**config.mk**
```make
export PLATFORM = ihp-sg13g2
export DESIGN_NAME = mdu_ctrl
export DESIGN_NICKNAME = d
export VERILOG_FILES = /design/src/rtl/mdu_ctrl.sv
export SDC_FILE = /design/constraint.sdc
export NUM_CORES = 1
export LEC_CHECK = 0
export BUFFER_PORTS_ARGS = -buffer_cell sg13g2_buf_2
export CAP_MARGIN = 20
export CORE_ASPECT_RATIO = 0.8
export CORE_MARGIN = 20
export CORE_UTILIZATION = 60
export CTS_BUF_LIST = sg13g2_buf_8
export CTS_CLUSTER_DIAMETER = 30
export DETAILED_ROUTE_END_ITERATION = 7
export GPL_ROUTABILITY_DRIVEN = 0
export PLACE_DENSITY_LB_ADDON = 0.25
export SKIP_LAST_GASP = 1
export SYNTH_ARGS = -nofsm -noshare
export SYNTH_HDL_FRONTEND = slang
export SYNTH_SLANG_ARGS = --single-unit
```
**constraint.sdc**
```tcl
create_clock -name cpu_clk_50M -period 2.9 [get_ports cpu_clk_50M]
set_input_delay 0.58 -clock cpu_clk_50M [delete_from_list [all_inputs] [get_ports cpu_clk_50M]]
set_output_delay 0.58 -clock cpu_clk_50M [all_outputs]
set_load 0.1 [all_outputs]
```
**src/rtl/mdu_ctrl.sv**
```systemverilog
// Multi-cycle multiply/divide sequencer owning the HI/LO pair.
// Every operation takes 34 edges from accept to commit: PREP, 32 RUN steps, FIX.
module mdu_ctrl #(
  parameter int DATA_W = 32
) (
  input  logic              cpu_clk_50M,
  input  logic              cpu_rst_n,
  input  logic              exe_i_mdu_start,
  input  logic [1:0]        exe_i_mdu_op,
  input  logic [DATA_W-1:0] exe_i_src1,
  input  logic [DATA_W-1:0] exe_i_src2,
  input  logic              exe_i_mthi,
  input  logic              exe_i_mtlo,
  input  logic [DATA_W-1:0] exe_i_mtdata,
  input  logic              exe_i_mfhilo,
  input  logic              exe_i_flush,
  output logic [DATA_W-1:0] o_hi,
  output logic [DATA_W-1:0] o_lo,
  output logic              o_busy,
  output logic              o_done,
  output logic              o_div0,
  output logic              o_stallreq
);

  localparam int W = DATA_W;

  typedef enum logic [1:0] {
    IDLE = 2'd0,
    PREP = 2'd1,
    RUN  = 2'd2,
    FIX  = 2'd3
  } state_e;

  state_e         state_q, state_d;
  logic [1:0]     op_q, op_d;
  logic [W-1:0]   a_q, a_d;
  logic [W-1:0]   b_q, b_d;
  logic [W-1:0]   src1_q, src1_d;
  logic [2*W-1:0] acc_q, acc_d;
  logic [4:0]     cnt_q, cnt_d;
  logic           quo_neg_q, quo_neg_d;
  logic           rem_neg_q, rem_neg_d;
  logic           dz_q, dz_d;
  logic [W-1:0]   hi_q, hi_d;
  logic [W-1:0]   lo_q, lo_d;
  logic           done_q, done_d;
  logic           div0_q, div0_d;

  logic           accept;
  logic           is_signed;
  logic           is_div;
  logic [W-1:0]   a_mag;
  logic [W-1:0]   b_mag;
  logic [W:0]     mul_sum;
  logic [2*W-1:0] mul_step;
  logic [W:0]     rem_sh;
  logic           no_borrow;
  logic [W-1:0]   rem_new;
  logic [2*W-1:0] div_step;
  logic [2*W-1:0] prod_fix;
  logic [W-1:0]   quot_fix;
  logic [W-1:0]   rem_fix;

  assign accept    = exe_i_mdu_start & (state_q == IDLE) & ~done_q;
  assign is_signed = ~op_q[0];
  assign is_div    = op_q[1];

  assign a_mag = (is_signed & a_q[W-1]) ? (~a_q + 1'b1) : a_q;
  assign b_mag = (is_signed & b_q[W-1]) ? (~b_q + 1'b1) : b_q;

  // Multiply: LSB-first shift-add; the multiplier lives in the low half of acc.
  assign mul_sum  = {1'b0, acc_q[2*W-1:W]} + {1'b0, (acc_q[0] ? a_q : {W{1'b0}})};
  assign mul_step = {mul_sum, acc_q[W-1:1]};

  // Divide: restoring, remainder in the high half, dividend/quotient in the low half.
  // The partial remainder needs W+1 bits after the shift before the compare.
  assign rem_sh    = acc_q[2*W-1:W-1];
  assign no_borrow = (rem_sh >= {1'b0, b_q});
  assign rem_new   = rem_sh[W-1:0] - b_q;
  assign div_step  = no_borrow ? {rem_new, acc_q[W-2:0], 1'b1}
                               : {acc_q[2*W-2:0], 1'b0};

  assign prod_fix = quo_neg_q ? (~acc_q + 1'b1) : acc_q;
  assign quot_fix = quo_neg_q ? (~acc_q[W-1:0] + 1'b1) : acc_q[W-1:0];
  assign rem_fix  = rem_neg_q ? (~acc_q[2*W-1:W] + 1'b1) : acc_q[2*W-1:W];

  always_comb begin
    state_d   = state_q;
    op_d      = op_q;
    a_d       = a_q;
    b_d       = b_q;
    src1_d    = src1_q;
    acc_d     = acc_q;
    cnt_d     = cnt_q;
    quo_neg_d = quo_neg_q;
    rem_neg_d = rem_neg_q;
    dz_d      = dz_q;
    hi_d      = hi_q;
    lo_d      = lo_q;
    done_d    = 1'b0;
    div0_d    = 1'b0;

    case (state_q)
      IDLE: begin
        if (exe_i_mthi) hi_d = exe_i_mtdata;
        if (exe_i_mtlo) lo_d = exe_i_mtdata;
        if (accept) begin
          op_d    = exe_i_mdu_op;
          a_d     = exe_i_src1;
          b_d     = exe_i_src2;
          src1_d  = exe_i_src1;
          dz_d    = (exe_i_src2 == {W{1'b0}});
          cnt_d   = 5'd0;
          state_d = PREP;
        end
      end
      PREP: begin
        a_d       = a_mag;
        b_d       = b_mag;
        quo_neg_d = is_signed & (a_q[W-1] ^ b_q[W-1]);
        rem_neg_d = is_signed & a_q[W-1];
        acc_d     = is_div ? {{W{1'b0}}, a_mag} : {{W{1'b0}}, b_mag};
        cnt_d     = 5'd0;
        state_d   = RUN;
      end
      RUN: begin
        acc_d = is_div ? div_step : mul_step;
        cnt_d = cnt_q + 5'd1;
        if (cnt_q == 5'd31) state_d = FIX;
      end
      FIX: begin
        if (is_div) begin
          if (dz_q) begin
            hi_d   = src1_q;
            lo_d   = {W{1'b1}};
            div0_d = 1'b1;
          end else begin
            hi_d = rem_fix;
            lo_d = quot_fix;
          end
        end else begin
          hi_d = prod_fix[2*W-1:W];
          lo_d = prod_fix[W-1:0];
        end
        done_d  = 1'b1;
        cnt_d   = 5'd0;
        state_d = IDLE;
      end
      default: state_d = IDLE;
    endcase

    // A flush cancels everything in flight, including a commit about to happen.
    if (exe_i_flush) begin
      state_d = IDLE;
      cnt_d   = 5'd0;
      hi_d    = hi_q;
      lo_d    = lo_q;
      done_d  = 1'b0;
      div0_d  = 1'b0;
    end
  end

  always_ff @(posedge cpu_clk_50M) begin
    if (!cpu_rst_n) begin
      state_q   <= IDLE;
      op_q      <= 2'd0;
      a_q       <= '0;
      b_q       <= '0;
      src1_q    <= '0;
      acc_q     <= '0;
      cnt_q     <= 5'd0;
      quo_neg_q <= 1'b0;
      rem_neg_q <= 1'b0;
      dz_q      <= 1'b0;
      hi_q      <= '0;
      lo_q      <= '0;
      done_q    <= 1'b0;
      div0_q    <= 1'b0;
    end else begin
      state_q   <= state_d;
      op_q      <= op_d;
      a_q       <= a_d;
      b_q       <= b_d;
      src1_q    <= src1_d;
      acc_q     <= acc_d;
      cnt_q     <= cnt_d;
      quo_neg_q <= quo_neg_d;
      rem_neg_q <= rem_neg_d;
      dz_q      <= dz_d;
      hi_q      <= hi_d;
      lo_q      <= lo_d;
      done_q    <= done_d;
      div0_q    <= div0_d;
    end
  end

  assign o_hi       = hi_q;
  assign o_lo       = lo_q;
  assign o_busy     = (state_q != IDLE);
  assign o_done     = done_q;
  assign o_div0     = div0_q;
  assign o_stallreq = (exe_i_mdu_start & ~done_q) | (exe_i_mfhilo & o_busy);

endmodule

```
## Yosys cells after proc, flatten, opt, wreduce, memory -nomap -nowiden

Cells that the tools add are included.

| storage, ports and cells | value |
|---|---|
| output and inout bits | 68 |
| logic and storage cells | 94 |
| input port bits | 105 |
| register bits | 238 |

| cells by class | value |
|---|---|
| bitwise logic cells | 20 |
| reductions and logical operators | 14 |
| eq/ne operators | 8 |
| muxes and demuxes | 29 |
| add/sub/neg operators | 8 |
| $lt $le $gt $ge | 1 |

Operators with widths:

| cell | count |
|---|---|
| 32-bit two-way mux | 14 |
| 32-bit one-hot mux with 2 select lines | 4 |
| 64-bit two-way mux | 3 |
| 32-bit by 1-bit adder with 32-bit output, second input constant | 4 |
| 32-bit NOT | 4 |
| 64-bit one-hot mux with 2 select lines | 1 |
| 64-bit by 1-bit adder with 64-bit output, second input constant | 1 |
| 64-bit NOT | 1 |
| 32-bit by 32-bit adder with 33-bit output | 1 |
| 33-bit by 32-bit greater-or-equal comparator with 1-bit output | 1 |
| 32-bit logical NOT | 1 |
| 32-bit subtractor | 1 |
| 5-bit one-hot mux with 3 select lines | 1 |
| 2-bit != test, second input constant | 4 |
| 2-bit one-hot mux with 4 select lines | 1 |
| 2-bit nonzero test | 4 |
| 1-bit bitwise AND | 7 |
| 1-bit NOT | 6 |
| 2-bit AND reduction | 3 |
| 3-bit AND reduction | 2 |
| 5-bit by 1-bit adder with 5-bit output, second input constant | 1 |
| 5-bit == test, second input constant | 1 |
| 5-bit two-way mux | 1 |
| 2-bit == test, second input constant | 2 |
| 8 further kinds | 11 |

## Longest topological paths before layout

Gate-level depths: netlist of run 1.

| logic depth | value |
|---|---|
| depth after elaboration | 6 |
| depth in mapped cells | 19 |
| gate-level depth less buffers | 12 |

## Worst setup path before layout of run 1

Ideal clock, no wire load.

| timing path | value |
|---|---|
| path type | register -> register |
| start | register b_q[0] |
| end | register acc_q[60] |
| cell stages (with the launch flop) | 19 |
| clock period less this slack | 2.224 ns |
| buffers on the path | 6 |
| library setup time | 0.124 ns |
| arrival | 2.100 ns |
| path slack | 0.676 ns |
| required time | 2.776 ns |
| path through | dfrbpq_1 buf_16 nor2b_1 a221oi_1 o21ai_1 buf_1 a21o_1 buf_1 nand3_1 buf_1 nand4_1 nand3_1 buf_1 a221oi_1 o21ai_1 and3_1 buf_1 mux2_1 or4_1 |

| between the ends | value |
|---|---|
| cells in the longest elaborated chain, start to end | 4 |
| elaborated cells on any way between the ends | 5 |
| classes of those cells | add/sub: 1; order compare: 1; mux: 3 |

RTL lines:

| element | RTL line | source |
|---|---|---|
| from (decl) | 37 | `logic [W-1:0] b_q, b_d;` |
| from (signal assigned) | 168 | `b_q <= '0;` |
| from (signal assigned) | 183 | `b_q <= b_d;` |
| 32-bit subtractor / 33-bit by 32-bit greater-or-equal comparator with 1-bit output (equally long branches) | 79, 78 |  |
| 64-bit two-way mux * | 80 | `assign div_step = no_borrow ? {rem_new, acc_q[W-2:0], 1'b1}` |
| 64-bit two-way mux * | 127 | `acc_d = is_div ? div_step : mul_step;` |
| 64-bit one-hot mux with 2 select lines * | 103 | `case (state_q)` |
| to (signal assigned) | 170 | `acc_q <= '0;` |
| to (signal assigned) | 185 | `acc_q <= acc_d;` |
| to (decl) | 39 | `logic [2*W-1:0] acc_q, acc_d;` |

Every way passes the cells marked *; elsewhere a longest branch is shown, timed or not.
A chain may end at the register's enable or synchronous reset.

## Worst setup path after layout of run 1

| timing path | value |
|---|---|
| start | register a_q[0] |
| end | register acc_q[31] |

| between the ends | value |
|---|---|
| cells in the longest elaborated chain, start to end | 5 |
| elaborated cells on any way between the ends | 8 |
| classes of those cells | add/sub: 2; mux: 5; bitwise: 1 |

RTL lines:

| element | RTL line | source |
|---|---|---|
| from (decl) | 36 | `logic [W-1:0] a_q, a_d;` |
| from (signal assigned) | 167 | `a_q <= '0;` |
| from (signal assigned) | 182 | `a_q <= a_d;` |
| 32-bit NOT | 68 | `assign a_mag = (is_signed & a_q[W-1]) ? (~a_q + 1'b1) : a_q;` |
| 32-bit by 1-bit adder with 32-bit output | 68 |  |
| 32-bit two-way mux | 68 |  |
| 32-bit two-way mux | 122 | `acc_d = is_div ? {{W{1'b0}}, a_mag} : {{W{1'b0}}, b_mag};` |
| 64-bit one-hot mux with 2 select lines * | 103 |  |

Marks and branches as above.

==> impl_metrics.py, run 1 <==
metrics = {
    "detailed_routing": {
        "drt_first_pass_iters": 5,
        "routed-wl-metal4_mm": 9.527,
        "postRouteWirelength_mm": 100.4,
        "routed_wire_length_per_instance_um": 28.04,
        "ant_nets": 0,
        "avgViaCountPerCell": 6.511,
        "drt-initial-drc-count": 1891,
        "drc": 0,
        "via_count": 23300,
        "routed-wl-metal3_mm": 42.66,
        "metal2_routed_wirelength_after_detailed_routing_mm": 47.64,
    },
    "synthesis": {
        "synth.avg_cell_area_um2": 12.41,
        "yosysUniqueCellTypes": 36,
        "synthesis.instances": 3080,
        "synth_ff_type": "dfrbpq_1",
        "synth.ff_latch_count": 238,
        "synth_area_um2": 38240,
        "synth.largest_area_cell": "dfrbpq_1",
        "seq_area_frac_synth_pct": 30.49,
        "synth_area_leaders": "dfrbpq_1 (30%), a21oi_1 (8.0%), o21ai_1 (7.7%), buf_1 (7.1%), nand2_1 (7.1%)",
        "synth_top_area_share_pct": 30.49,
        "synth-warning-count": 1,
    },
    "clock_network": {
        "clockBufferDepth": 3,
        "clk_pin_slew_ns": 0.03,
        "cts_buffers": 87,
        "clock_tree.htree_level_count": 4,
        "cts-root-buf": "buf_8",
        "tritoncts": "built",
        "clock_sink_count": 238,
        "clock_latency_late_sink_ns": 0.34,
    },
    "critical_path": {
        "critPathArrivalTime_ns": 3.00,
        "endpoint_kind": "flop",
        "rrSetupSlack_ns": -0.02,
        "r2r-end": "acc_q[31]",
        "crit-reg2reg-launch": "a_q[0]",
        "worstSetupEndpoint": "acc_q[31]",
        "crit_fanout": 8,
        "timing.critical_path.from_type": "flop",
        "timing.setup.critical_path_class": "reg -> reg",
        "worst_setup_path_startpoint": "a_q[0]",
        "worst_r2r_path_depth": 13,
        "crit_required_ns": 2.98,
    },
    "global_route": {
        "global_route_wire_length_before_repair_mm": 151.1,
        "groute.usage.overall_pct": 14.93,
        "grt_max_degree": 17,
        "via_count_of_the_first_global_routing_pass": 22050,
        "antenna_found_initial": 0,
        "global_route.overflow_total": 0,
    },
    "run_status": {
        "run_status": "complete, but fails checks",
        "violated_checks": "max-fanout violations, negative setup slack",
    },
    "floorplanning": {
        "start_util_pct": 60.85,
        "coreArea_um2": 62840,
        "width_of_the_chip_um": 322.2,
        "floorplan.rows": 59,
        "pin_count": 173,
        "dieArea_um2": 85650,
        "die_height_um": 265.8,
        "taps": 0,
    },
    "run": {
        "max_cap_viol_count": 0,
    },
    "sta": {
        "fanout_violations": 1,
        "max-slew-margin-rel_pct": 73.46,
        "timing.final.crit_period_ns": 2.923,
        "setup_total_negative_slack_ns": -0.02285,
        "hold_viol": 0,
        "worst-slew-pin-transition_ns": 0.6654,
        "finClkSkew_ns": 0.01385,
        "timing.final.crit_share_pct": 100.8,
        "hold_slack_ns": 0.2974,
        "max_clock_freq_mhz": 342.1,
        "final-setup-viol-count": 1,
        "setup_slack_ns": -0.02285,
        "grt_setup_unrepaired": "true",
        "slew_violations": 0,
    },
    "place": {
        "numPortBuffers": 172,
        "preCtsSetupSlack_ns": -0.1277,
        "detailed_place_hpwl_mm": 81.30,
    },
    "worst_hold_path": {
        "timing.hold.worst.class": "reg -> reg",
    },
    "power_and_ir_drop": {
        "power.density_cell_area_nw_per_um2": 240.8,
        "irDropWorstVdd_mv": 5.186,
        "power_uw": 10530,
        "cellLeakagePower_uw": 1.415,
    },
    "finish": {
        "post-route-util_pct": 69.58,
        "n_antenna_cell": 0,
        "fillCellCount": 3181,
        "areaGrowthSynthToFinish_pct": 14.35,
        "multiInputGateArea_um2": 22970,
        "fraction_of_layout_cells_with_a_size_suffix_above_1_pct": 9.276,
        "nets": 3626,
        "area.sequential_um2": 11660,
    },
}
cell families (layout without fill, tap and decap cells):
group | count (synthesis) | after routing | share of synthesized area (%)
multiplexers | 46 | 46 | 2.235
flip-flops | 238 | 238 | 30.49
buffers and inverters | 495 | 757 | 9.472
AND/OR/NAND/NOR | 1205 | 1205 | 26.53
XOR/XNOR | 254 | 254 | 9.643
other | 1 | 238 | 0.01898
AO/OA/AOI/OAI | 841 | 841 | 21.61
state kept, by name (all words and copies together), names as in the netlist, 2 cells and up:
signal and flops:
acc_q 64, a_q 32, b_q 32, o_hi 32
o_lo 32, src1_q 32, cnt_q 5, op_q 2
state_q 2
layer usage:
metal	share of wire, %	track usage (%)
Metal2	47	36.92
Metal4	9.5	1.223
Metal3	43	23.11
Metal5	0.52	0.07225
final cells by class:
class	count	share of cell area [%]
clock buffer	102	5.503
clock inverter	45	0.7967
inverter	95	1.183
multi-input combinational	2346	52.53
sequential	238	26.67
tie	238	3.951
timing repair buffer	515	9.366
repair_timing:
item	in CTS	in global routing
endpoints found under the hold margin	0	0
setup buffers	3	9
setup endpoints to repair	1	18
pin swaps	3	8
resized for setup	1	3
hold buffers	0	0
through the flow:
stage	cell area, um2	instances
2_1_floorplan	39960	3317
3_3_place_gp	40840	3420
3_5_place_dp	40840	3420
4_1_cts	43630	3570
5_1_grt	43720	3579
6_report	43720	3579
synth_stat cells, types with 17 or more instances:
| master | instances |
|---|---|
| a21o_1 | 36 |
| a21oi_1 | 336 |
| a221oi_1 | 66 |
| a22oi_1 | 77 |
| and2_1 | 56 |
| and3_1 | 17 |
| buf_1 | 374 |
| buf_2 | 18 |
| dfrbpq_1 | 238 |
| inv_1 | 95 |
| mux2_1 | 45 |
| nand2_1 | 372 |
| nand2b_1 | 80 |
| nand3_1 | 72 |
| nand4_1 | 35 |
| nor2_1 | 331 |
| nor2b_1 | 57 |
| nor3_1 | 53 |
| nor4_1 | 32 |
| o21ai_1 | 325 |
| or2_1 | 40 |
| or3_1 | 19 |
| xnor2_1 | 176 |
| xor2_1 | 78 |
critical path, cell delays in order (launching register included):
cell and delay [ns]:
dfrbpq_1 0.28, nor4_2 0.24, and4_2 0.30, nand4_1 0.25, nor4_2 0.16, buf_2 0.14
nand2_2 0.10, nor4_2 0.16, nand2_1 0.12, nor3_2 0.13, o21ai_1 0.15, nand2_1 0.09
o21ai_1 0.09, a221oi_1 0.44
worst min path at each step:
stage,startpoint,to,slack [ns],depth (start not counted)
4_1_cts,src1_q[17],src1_q[17],0.30,2
3_5_place_dp,src1_q[17],src1_q[17],0.29,2
5_1_grt,src1_q[6],src1_q[6],0.31,2
2_1_floorplan,src1_q[10],src1_q[10],0.28,2
3_3_place_gp,src1_q[17],src1_q[17],0.29,2
6_report,src1_q[9],src1_q[9],0.30,2
placed cells by master (no fill, tap or decap), types with 7 or more instances in the layout:
master      n
nand3_1    72
or2_1      40
nor2b_1    57
inv_1     111
buf_8     102
nand4_1    35
a21oi_1   336
mux2_1     45
a22oi_1    77
nor4_1     31
buf_1     327
nor3_1     52
inv_4       8
buf_2     185
nand3b_1   14
nor4_2      7
and3_1     17
a221oi_1   66
nand2b_1   80
nand2_1   372
and2_1     56
or4_1      14
xor2_1     78
o21ai_1   325
xnor2_1   176
a21o_1     36
dfrbpq_1  237
nor2_1    331
inv_2      19
or3_1      19
tiehi     238
report_power, final:
part           switching [uW]  total (uW)  internal [uW]
Combinational            1130        1690            555
Clock                    1370        4030           2650
Sequential                144        4820           4670
Total                    2650       10500           7880
Note: power is estimated with default switching activity, not from simulation.
==> inputs of run 2 (changes only) <==
==> constraint.sdc (replaced) <==
create_clock -name cpu_clk_50M -period 2.9 [get_ports cpu_clk_50M]
set_input_delay 0.29 -clock cpu_clk_50M [delete_from_list [all_inputs] [get_ports cpu_clk_50M]]
set_output_delay 0.29 -clock cpu_clk_50M [all_outputs]
set_load 0.1 [all_outputs]
==> run 2 against run 1 <==
Net effect: the flow finishes with violations (max-fanout violations); combinational power about the same; via count fell by 1.1%; worst hold slack got worse by 0.15 ns; clock power about the same; sequential power about the same; first-iteration DRC count shrank 7.2%; total power shrank 0.12%; clock skew rose by 0.0013 ns; non-clock buffer count grew 3; utilization hardly changed; global-route usage barely moved; maximum frequency rose by 6.1%; largest cell class unchanged; largest power group unchanged.
==> impl_metrics.py, run 2 (synthesized netlist as in run 1, its figures left out) <==
metrics = {
    "critical_path": {
        "endpoint_kind": "flop",
        "crit_required_ns": 3.10,
        "critPathArrivalTime_ns": 2.95,
        "timing.critical_path.from_type": "flop",
        "crit_fanout": 7,
        "timing.setup.critical_path_class": "reg -> reg",
        "crit-reg2reg-launch": "b_q[0]",
        "r2r-end": "acc_q[37]",
        "rrSetupSlack_ns": 0.15,
        "worst_r2r_path_depth": 14,
    },
    "sta": {
        "final-setup-viol-count": 0,
        "timing.final.crit_share_pct": 94.96,
        "max_clock_freq_mhz": 363.1,
        "grt_setup_unrepaired": "true",
        "timing.final.crit_period_ns": 2.754,
        "max-slew-margin-rel_pct": 68.52,
        "hold_slack_ns": 0.1431,
        "finClkSkew_ns": 0.01517,
        "fanout_violations": 1,
        "hold_viol": 0,
        "worst-slew-pin-transition_ns": 0.7894,
        "slew_violations": 0,
    },
    "detailed_routing": {
        "ant_nets": 0,
        "routed_wire_length_per_instance_um": 28.07,
        "avgViaCountPerCell": 6.435,
        "postRouteWirelength_mm": 100.6,
        "drc": 0,
        "drt_first_pass_iters": 5,
        "via_count": 23060,
        "drt-initial-drc-count": 1754,
    },
    "clock_network": {
        "clock_latency_late_sink_ns": 0.34,
        "cts-root-buf": "buf_8",
        "clock_tree.htree_level_count": 4,
        "clockBufferDepth": 3,
        "clock_sink_count": 238,
        "cts_buffers": 90,
        "clk_pin_slew_ns": 0.02,
        "tritoncts": "built",
    },
    "global_route": {
        "antenna_found_initial": 0,
        "global_route.overflow_total": 0,
        "global_route_wire_length_before_repair_mm": 151.9,
        "via_count_of_the_first_global_routing_pass": 22250,
        "grt_max_degree": 17,
        "groute.usage.overall_pct": 14.94,
    },
    "place": {
        "numPortBuffers": 172,
        "detailed_place_hpwl_mm": 81.17,
        "post_dp_cell_area_um2": 40860,
    },
    "finish": {
        "areaGrowthSynthToFinish_pct": 14.40,
        "n_antenna_cell": 0,
        "layout_common_cells": "nand2_1 (372), a21oi_1 (335), buf_1 (332)",
        "max_ffs_per_register": 64,
        "multiInputGateArea_um2": 22970,
        "fraction_of_layout_cells_with_a_size_suffix_above_1_pct": 9.071,
        "max_flop_register": "acc_q",
        "area.sequential_um2": 11660,
        "layout_commonest_cell": "nand2_1",
        "nets": 3632,
        "cell_area_after_layout_um2": 43740,
        "fillCellCount": 3193,
    },
    "floorplanning": {
        "taps": 0,
        "start_util_pct": 60.85,
        "die_height_um": 265.8,
        "coreArea_um2": 62840,
        "width_of_the_chip_um": 322.2,
        "pin_count": 173,
        "floorplan.rows": 59,
        "dieArea_um2": 85650,
    },
    "run_status": {
        "violated_checks": "max-fanout violations",
        "run_status": "complete, but fails checks",
    },
    "run": {
        "max_cap_viol_count": 0,
    },
    "worst_hold_path": {
        "worstHoldEndpoint": "op_q[0]",
        "timing.hold.worst.class": "in -> reg",
        "worstHoldStart": "exe_i_mdu_op[0]",
        "timing.hold.worst_path_depth": 3,
    },
    "power_and_ir_drop": {
        "power.density_cell_area_nw_per_um2": 240.4,
        "irDropWorstVdd_mv": 7.358,
        "cellLeakagePower_uw": 1.411,
    },
}
run 2: worst max-delay path by stage:
stage | cells past startpoint | slack (ns) | start | to
2_1_floorplan | 18 | 0.68 | b_q[0] | acc_q[60]
3_3_place_gp | 11 | -0.009 | b_q[1] | acc_q[31]
3_5_place_dp | 11 | -0.05 | b_q[0] | acc_q[31]
4_1_cts | 12 | 0.03 | b_q[1] | acc_q[31]
5_1_grt | 14 | -0.04 | b_q[0] | acc_q[37]
6_report | 14 | 0.15 | b_q[0] | acc_q[37]
run 2: layer usage:
layer	track usage (%)	routed length (um)	vias to the layer above
Metal5	0.1244	501	-
Metal4	1.557	9885	47
Metal3	23.18	43230	1337
Metal2	36.48	46960	10450
Metal1	-	-	11230
run 2: layout make-up:
cell class              instances  area share [%]
multi-input cells            2346           52.52
flip-flops and latches        238           26.65
repair buffers                518           9.403
clock buffers                 104           5.608
tie cells                     238           3.949
inverters                      95           1.182
clock inverters                44          0.6803
run 2: report_power, final:
group	switching, uW	internal [uW]
sequential	143	4670
clock	1340	2680
combinational	1130	554
run 2: repair_timing:
item                       CTS  global route
setup endpoints to repair    1            16
cloned                       0             0
setup buffers                1            11
hold endpoints to repair     0             0
pin swaps                    2             6
hold buffers                 0             0
gates resized for setup      2             2
run 2: worst max-delay path, stage by stage (launching register included):
cell and delay (ns):
dfrbpq_1 0.26, nor2b_1 0.21, a221oi_1 0.15, o21ai_1 0.26, a21o_1 0.27, nand4_1 0.16, a21o_1 0.16, a221oi_1 0.22
nor2b_1 0.16, a21oi_2 0.20, buf_2 0.18, buf_1 0.12, nor2_1 0.05, xnor2_1 0.11, o21ai_1 0.11
run 2: per-stage QoR:
step	instances	utilization, %	worst slack [ns]	power (uW)	TNS [ns]
3_5_place_dp	3423	65.02	-0.04550	6464	-0.04550
2_1_floorplan	3317	-	0.6764	6014	0
6_report	3583	69.61	0.1461	10520	0
3_3_place_gp	3423	65.02	-0.009455	6413	-0.009455
5_1_grt	3583	69.61	-0.04147	10820	-0.1862
4_1_cts	3572	69.44	0.02900	10440	0
